===== src/rtl/mini_subsystem_pkg.sv =====
// mini_subsystem_pkg: shared ALU opcodes and default datapath sizes
package mini_subsystem_pkg;
  localparam int N_DEFAULT = 8;
  localparam int DEPTH_DEFAULT = 8;
  typedef enum logic [2:0] {
    ALU_ADD, ALU_SUB, ALU_AND, ALU_OR, ALU_XOR, ALU_NOT, ALU_SHL, ALU_SHR
  } alu_op_e;
endpackage


===== src/rtl/sync_fifo.sv =====
// sync_fifo: single-clock FIFO with registered read data and no fall-through
module sync_fifo
  import mini_subsystem_pkg::*;
#(
  parameter int N = N_DEFAULT,
  parameter int DEPTH = DEPTH_DEFAULT
) (
  input  logic         clk,
  input  logic         rst,
  input  logic         wr_en,
  input  logic [N-1:0] wr_data,
  input  logic         rd_en,
  output logic [N-1:0] rd_data,
  output logic         full,
  output logic         empty
);
  localparam int AW = $clog2(DEPTH);
  localparam int CW = AW + 1;
  logic [N-1:0] mem_q [DEPTH];
  logic [AW-1:0] wr_ptr_q, rd_ptr_q;
  logic [CW-1:0] count_q, count_d;
  logic rd_ok;
  assign full = count_q == CW'(DEPTH);
  assign empty = count_q == '0;
  // reads on an empty FIFO are dropped so the count can never underflow
  assign rd_ok = rd_en & ~empty;
  assign count_d = count_q + CW'(wr_en) - CW'(rd_ok);
  always_ff @(posedge clk) begin
    if (wr_en) mem_q[wr_ptr_q] <= wr_data;
  end
  always_ff @(posedge clk) begin
    if (rst) begin
      wr_ptr_q <= '0;
      rd_ptr_q <= '0;
      count_q <= '0;
      rd_data <= '0;
    end else begin
      if (wr_en) wr_ptr_q <= wr_ptr_q + AW'(1);
      if (rd_ok) begin
        rd_ptr_q <= rd_ptr_q + AW'(1);
        rd_data <= mem_q[rd_ptr_q];
      end
      count_q <= count_d;
    end
  end
endmodule


===== src/rtl/mini_subsystem_top.sv =====
// mini_subsystem_top: input register -> ALU/accumulator -> FIFO, with backpressure stall
module mini_subsystem_top
  import mini_subsystem_pkg::*;
#(
  parameter int N = N_DEFAULT,
  parameter int DEPTH = DEPTH_DEFAULT
) (
  input  logic         clk,
  input  logic         rst,
  input  logic [N-1:0] ext_data,
  input  logic [2:0]   alu_sel,
  input  logic         fifo_rd,
  output logic [N-1:0] fifo_out,
  output logic         fifo_empty
);
  logic [N-1:0] in_q, acc_q, acc_d, alu_res;
  logic in_vld_q, acc_vld_q, acc_vld_d, fifo_full, stall, wr_en;
  alu_op_e op;
  assign op = alu_op_e'(alu_sel);
  always_comb begin
    alu_res = op == ALU_ADD ? in_q + acc_q :
              op == ALU_SUB ? in_q - acc_q :
              op == ALU_AND ? in_q & acc_q :
              op == ALU_OR  ? in_q | acc_q :
              op == ALU_XOR ? in_q ^ acc_q :
              op == ALU_NOT ? ~in_q :
              op == ALU_SHL ? in_q << 1 : in_q >> 1;
  end
  // a full FIFO is only a stall when no slot is freed this cycle
  assign stall = acc_vld_q & fifo_full & ~fifo_rd;
  assign wr_en = acc_vld_q & (~fifo_full | fifo_rd);
  assign acc_d = stall ? acc_q : alu_res;
  assign acc_vld_d = stall ? acc_vld_q : in_vld_q;
  always_ff @(posedge clk) begin
    if (rst) begin
      in_q <= '0;
      in_vld_q <= 1'b0;
      acc_q <= '0;
      acc_vld_q <= 1'b0;
    end else begin
      in_q <= ext_data;
      in_vld_q <= 1'b1;
      acc_q <= acc_d;
      acc_vld_q <= acc_vld_d;
    end
  end
  sync_fifo #(.N(N), .DEPTH(DEPTH)) u_fifo (
    .clk(clk),
    .rst(rst),
    .wr_en(wr_en),
    .wr_data(acc_q),
    .rd_en(fifo_rd),
    .rd_data(fifo_out),
    .full(fifo_full),
    .empty(fifo_empty)
  );
endmodule


===== config.mk =====
export PLATFORM = ihp-sg13g2
export DESIGN_NAME = mini_subsystem_top
export DESIGN_NICKNAME = d
export VERILOG_FILES = /design/src/rtl/mini_subsystem_pkg.sv /design/src/rtl/sync_fifo.sv /design/src/rtl/mini_subsystem_top.sv
export SDC_FILE = /design/constraint.sdc
export NUM_CORES = 1
export LEC_CHECK = 0
export ABC_CLOCK_PERIOD_IN_PS = 1260
export BUFFER_PORTS_ARGS = -buffer_cell sg13g2_buf_4
export CAP_MARGIN = 20
export CORE_ASPECT_RATIO = 0.9
export CORE_MARGIN = 20
export CORE_UTILIZATION = 56
export CTS_CLUSTER_DIAMETER = 60
export CTS_CLUSTER_SIZE = 8
export DETAILED_ROUTE_END_ITERATION = 6
export PLACE_DENSITY = 0.79
export SYNTH_ARGS = -nofsm -noshare
export SYNTH_HDL_FRONTEND = slang
export SYNTH_SLANG_ARGS = --single-unit

===== constraint.sdc =====
create_clock -name clk -period 1.26 [get_ports clk]
set_input_delay 0.063 -clock clk [delete_from_list [all_inputs] [get_ports clk]]
set_output_delay 0.063 -clock clk [all_outputs]
set_load 0.005 [all_outputs]

==> results_dict.tcl, run 1 <==
set metrics [dict create \
    status "finished with violations" \
    violations "fanout limit, setup timing" \
    wirelength_mm 20.37 \
    clock_path_buffers 2 \
    period_share 1.050 \
    dp_hpwl_mm 15.30 \
    clockRootBuffer "buf_8" \
    max_stage_delay_ps 200 \
    port_buffers 22 \
    dpl_cell_area_um2 11920 \
    syn_area_per_cell_um2 17.30 \
    cts_tree "built" \
    die_area_um2 31330 \
    clk_latency_ps 300 \
    drv_fanout 1 \
    fillers 766 \
    hold_viol 0 \
    ys_seq_elements 100 \
    irDropWorstVdd_mv 12.49 \
    fin_util 0.7326 \
    yosysSeqAreaShare 0.4664 \
    area_growth_pct 25.29 \
    cts_buffers 17 \
    cp_data_required_time_ps 1430 \
    gp_congestion 0.4983 \
    synth_area_um2 10500 \
    crit_path_end_kind "register" \
    critical_path.startpoint_type "register" \
    setup_slack_ps -62.69 \
    grt_setup_unrepaired "yes" \
    synth_cells 607 \
    critical_path_arrival_ps 1490 \
    place_worst_setup_slack_ps -90.48 \
    grt_pass1_wl_mm 32.03 \
    cap_violations 0 \
    synthDistinctLibCells 37 \
    tns_ps -273.0 \
    start_util 0.5847 \
    vias 5051 \
    cp_cell_sequence "buf_2 -> nor2_2 -> o21ai_1 -> nand4_1 -> a221oi_1 -> xnor2_1 -> mux2_1 -> nand2b_1" \
    grt.overflow.total 0 \
    antennaDiodeCount 0 \
    io_pins 23 \
    antenna_found_initial 0 \
    dr.first_iter.drc_count 311 \
    setup_violations 5 \
    period_needed_ps 1323 \
    final_max_slew_viol_count 0 \
    grt_pass1_vias 4959 \
    antenna_left 0 \
    die_w_um 184.4 \
    relSlewSlack 0.8754 \
    critPathMaxFanout 5 \
    cts_sinks 100 \
    layout.nets 836 \
    core-area_um2 17960 \
    grt_max_degree 17 \
    firstDrtPassIters 4 \
    via_per_inst 6.071 \
    wire_per_inst_um 24.48 \
    hold_ws_ps 94.07 \
    tightest_slew_ps 312.5 \
    power_leakage_nw 394.4 \
    fin_area_um2 13160 \
    skew_ps 12.68 \
    fp-row-count 33 \
    critPathKind "reg -> reg" \
    cts_max_level 4 \
    clk_pin_slew_worst_paths_ps 30 \
    crit_slowest_cell "dfrbpq_2" \
    drc 0 \
    grtUsageTotal 0.08806 \
    drive_above_1_share 0.1214 \
    powerDensity_nw_per_um2 664.6 \
    nWellTaps 0 \
    ys.warnings.count 1 \
    fmax_mhz 756.0 \
    hp-class "in -> reg" \
    die_h_um 169.9 \
]
## registers in the layout, summed over array words and instances (netlist names)
name and flops:
acc_q 8, acc_vld_q 1, in_q 8, in_vld_q 1
u_fifo.count_q 4, u_fifo.mem_q 64, u_fifo.rd_data 8, u_fifo.rd_ptr_q 3
u_fifo.wr_ptr_q 3
## cells in the final DEF (no fill, tap or decap), drive strengths merged, types with 5 or more instances in the layout
| cell | count |
|---|---|
| mux4 | 17 |
| nand2 | 54 |
| nor2 | 59 |
| dlygate4sd3 | 9 |
| nand2b | 15 |
| inv | 28 |
| buf | 161 |
| dfrbpq | 100 |
| xnor2 | 6 |
| nor2b | 27 |
| a21oi | 45 |
| a221oi | 8 |
| a21o | 5 |
| tiehi | 100 |
| mux2 | 52 |
| a22oi | 11 |
| or2 | 5 |
| nor3 | 15 |
| nand3 | 19 |
| xor2 | 9 |
| and2 | 5 |
| o21ai | 64 |
## metal layers
layer   track usage  up-vias  share of wire  routed length, um
Metal1            -     2558              -                  -
Metal2       0.2309     2277           0.53              10750
Metal3       0.1315      212           0.42               8525
Metal4     0.001888        4          0.052               1057
Metal5            0        -         0.0020                 40
## kinds of logic (layout without fill, tap and decap cells)
kind of cell / after synthesis / after routing / synth area share
AND/OR/NAND/NOR: 217 / 217 / 0.1755
AO/OA/AOI/OAI: 133 / 133 / 0.1226
flip-flops: 100 / 100 / 0.4664
buffers and inverters: 72 / 198 / 0.06219
multiplexers: 69 / 69 / 0.1518
XOR/XNOR: 15 / 15 / 0.02073
other: 1 / 100 / 0.0006910
## area by class of cell
cell class	count	area (um^2)	share of cell area
clock buffers	17	749.3	0.05694
flip-flops and latches	100	4910	0.3731
inverters	16	94.35	0.007169
clock inverters	12	65.32	0.004963
tie cells	100	725.8	0.05515
multi-input cells	434	5019	0.3814
repair buffers	153	1597	0.1213
## what timing repair did
item | CTS | global route
hold buffers | 9 | 0
pin swaps | 11 | 22
gates cloned | 0 | 0
endpoints found under the hold margin | 12 | 0
setup buffers | 5 | 10
resized for setup | 7 | 28
endpoints found under the setup margin | 32 | 64
## power breakdown
part           switching (mW)  internal, mW
Sequential             0.0987          4.57
Clock                   0.979          1.93
Combinational           0.547         0.620
Total                    1.62          7.12
## metrics by stage
| step | cells | total power, mW |
|---|---|---|
| floorplan | 706 | 5.488 |
| detailed placement | 779 | 5.789 |
| global route | 832 | 9.006 |
| finish | 832 | 8.747 |
| CTS | 822 | 8.732 |
| global placement | 779 | 5.741 |
## critical path: cells and delay by family (launching register included)
| family | cells | cell delay [ps] |
|---|---|---|
| flip-flops | 1 | 200 |
| AO/OA/AOI/OAI | 2 | 320 |
| XOR/XNOR | 1 | 130 |
| multiplexers | 1 | 180 |
| buffers and inverters | 1 | 90 |
| AND/OR/NAND/NOR | 3 | 270 |
## Yosys cell counts, drive strengths merged
master,number,share of area
tiehi,1,0.00069
a221oi,8,0.011
and2,5,0.0043
o21ai,64,0.055
a21oi,45,0.039
a21o,5,0.0060
or4,2,0.0028
mux2,52,0.090
and3,2,0.0024
mux4,17,0.062
dfrbpq,100,0.47
xor2,9,0.012
nand3,19,0.016
or3,4,0.0048
a22oi,11,0.011
or2,5,0.0043
nor2b,27,0.023
and4,1,0.0014
nand2b,15,0.014
nor4,3,0.0031
xnor2,6,0.0083
nand4,4,0.0041
nand2,54,0.037
nor3,15,0.014
inv,16,0.0090
buf,56,0.053
nand3b,2,0.0024
nor2,59,0.041
## final timing paths
kind | startpoint | to | slack, ps | depth (start not counted)
worst max-delay path | in_q[1] | acc_q[4] | -60 | 8
worst min register to register | in_vld_q | acc_vld_q | 280 | 2
worst max register to register | in_q[1] | acc_q[4] | -60 | 8
worst min-delay path | fifo_rd | u_fifo.rd_ptr_q[0] | 90 | 4
(Power assumes the default switching activity.)
==> inputs of run 2 (changes only) <==
--- a/config.mk
+++ b/config.mk
@@ -8,12 +8,14 @@
 export ABC_CLOCK_PERIOD_IN_PS = 1260
 export BUFFER_PORTS_ARGS = -buffer_cell sg13g2_buf_4
 export CAP_MARGIN = 20
-export CORE_ASPECT_RATIO = 0.9
+export CORE_ASPECT_RATIO = 1.75
 export CORE_MARGIN = 20
 export CORE_UTILIZATION = 56
 export CTS_CLUSTER_DIAMETER = 60
 export CTS_CLUSTER_SIZE = 8
 export DETAILED_ROUTE_END_ITERATION = 6
+export GPL_ROUTABILITY_DRIVEN = 0
+export MAX_ROUTING_LAYER = Metal4
 export PLACE_DENSITY = 0.79
 export SYNTH_ARGS = -nofsm -noshare
 export SYNTH_HDL_FRONTEND = slang
==> results_dict.tcl, run 2 (synthesis gave the netlist of run 1 again) <==
set metrics [dict create \
    status "finished with violations" \
    violations "fanout limit, setup timing" \
    worst_path_most_repeated_cell "o21ai_1" \
    via_per_inst 6.340 \
    hold_viol 0 \
    clock_path_buffers 2 \
    dp_hpwl_mm 15.79 \
    clk_latency_ps 300 \
    port_buffers 22 \
    irDropWorstVdd_mv 9.549 \
    drc 0 \
    firstDrtPassIters 4 \
    grt_pass1_wl_mm 32.92 \
    fmax_mhz 749.4 \
    most-common-layout-cells "100 x tiehi, 97 x dfrbpq_1, 81 x buf_1, 64 x o21ai_1, 57 x nor2_1" \
    critical_path_arrival_ps 1500 \
    vias 5262 \
    nWellTaps 0 \
    hp-class "in -> reg" \
    antennaDiodeCount 0 \
    crit_slowest_cell "dfrbpq_2" \
    largest_reg_flops 64 \
    cap_violations 0 \
    grt_setup_unrepaired "yes" \
    grt_max_degree 17 \
    cts_sinks 100 \
    place_worst_setup_slack_ps -90.47 \
    die_w_um 143.5 \
    cts_max_level 4 \
    drive_above_1_share 0.1205 \
    clk_pin_slew_worst_paths_ps 30 \
    cp_cell_sequence "buf_2 -> nor2b_1 -> a221oi_1 -> buf_2 -> o21ai_1 -> o21ai_1 -> a22oi_1 -> o21ai_1 -> nand3_1" \
    io_pins 23 \
    relSlewSlack 0.8702 \
    area_growth_pct 25.55 \
    grtUsageTotal 0.1287 \
    critPathMaxFanout 4 \
    crit_path_end_kind "register" \
    powerDensity_nw_per_um2 663.4 \
    critPathKind "reg -> reg" \
    core-area_um2 18330 \
    setup_violations 6 \
    critical_path.startpoint_type "register" \
    cp_num_buf_inv 2 \
    path_delay_family "compound AO/OA/AOI/OAI gates" \
    wire_per_inst_um 25.71 \
    top_register "u_fifo.mem_q" \
    start_util 0.5729 \
    final_max_slew_viol_count 0 \
    antenna_left 0 \
    antenna_found_initial 0 \
    layout.nets 834 \
    period_needed_ps 1334 \
    grt.overflow.total 0 \
    setup_slack_ps -74.43 \
    cp_data_required_time_ps 1430 \
    dr.first_iter.drc_count 518 \
    final_common_cell "tiehi" \
    die_area_um2 31740 \
    fp-row-count 47 \
    max_stage_delay_ps 200 \
    fin_util 0.7192 \
    hold_ws_ps 92.23 \
    power_leakage_nw 424.5 \
    drv_fanout 1 \
    period_share 1.059 \
    grt_pass1_vias 4845 \
    cts_tree "built" \
    clockRootBuffer "buf_8" \
    cts_buffers 17 \
    die_h_um 221.2 \
    tightest_slew_ps 325.5 \
    wirelength_mm 21.34 \
    skew_ps 6.982 \
]
## run 2: cell types whose count changed in the layout (fill, tap and decap cells not counted), sizes merged
| cell | change |
|---|---|
| buf | -2 |
## run 2: what timing repair did
action | CTS | global route
endpoints found under the setup margin | 29 | 54
gates resized for setup | 15 | 25
setup buffers | 7 | 4
hold buffers | 9 | 0
cloned | 0 | 0
pin swaps | 13 | 14
endpoints found under the hold margin | 9 | 0
## run 2: power by group
part           internal (mW)  switching (mW)
logic                  0.635           0.556
registers               4.57           0.106
clock network           1.93           0.951
## run 2: final timing paths
check | endpoint | depth (start not counted) | slack, ps | start
min reg2reg | acc_vld_q | 2 | 280 | in_vld_q
max | acc_q[7] | 9 | -70 | acc_q[1]
max reg2reg | acc_q[7] | 9 | -70 | acc_q[1]
min | u_fifo.rd_ptr_q[0] | 4 | 90 | fifo_rd
## run 2: worst min-delay path, cell delays in order
cell     delay, ps
buf_4           70
nor2b_2        110
xnor2_1         80
nor2_1          30
## run 2: final cells by class
| cell class | count | area (um^2) |
|---|---|---|
| fillers | 771 | 5147 |
| tie cells | 100 | 725.8 |
| inverters | 16 | 96.16 |
| multi-input cells | 434 | 4997 |
| repair buffers | 151 | 1649 |
| clock buffers | 17 | 749.3 |
| clock inverters | 12 | 65.32 |
| flip-flops and latches | 100 | 4904 |
## run 2: per-stage QoR
stage / power [mW] / instances / TNS (ps) / cell area [um^2]
finish: 8.748 / 830 / -262.1 / 13190
global route: 9.002 / 830 / -942.5 / 13190
CTS: 8.725 / 826 / -105.9 / 13030
detailed placement: 5.810 / 781 / -479.4 / 11960
global placement: 5.770 / 781 / -86.63 / 11960
floorplan: 5.488 / 706 / -63.66 / 11220
## run 2: per-layer routing
| metal | routed length (um) | global-route usage |
|---|---|---|
| Metal4 | 2353 | 0.01042 |
| Metal2 | 12090 | 0.2775 |
| Metal3 | 6897 | 0.1048 |
| Metal5 | 0 | - |
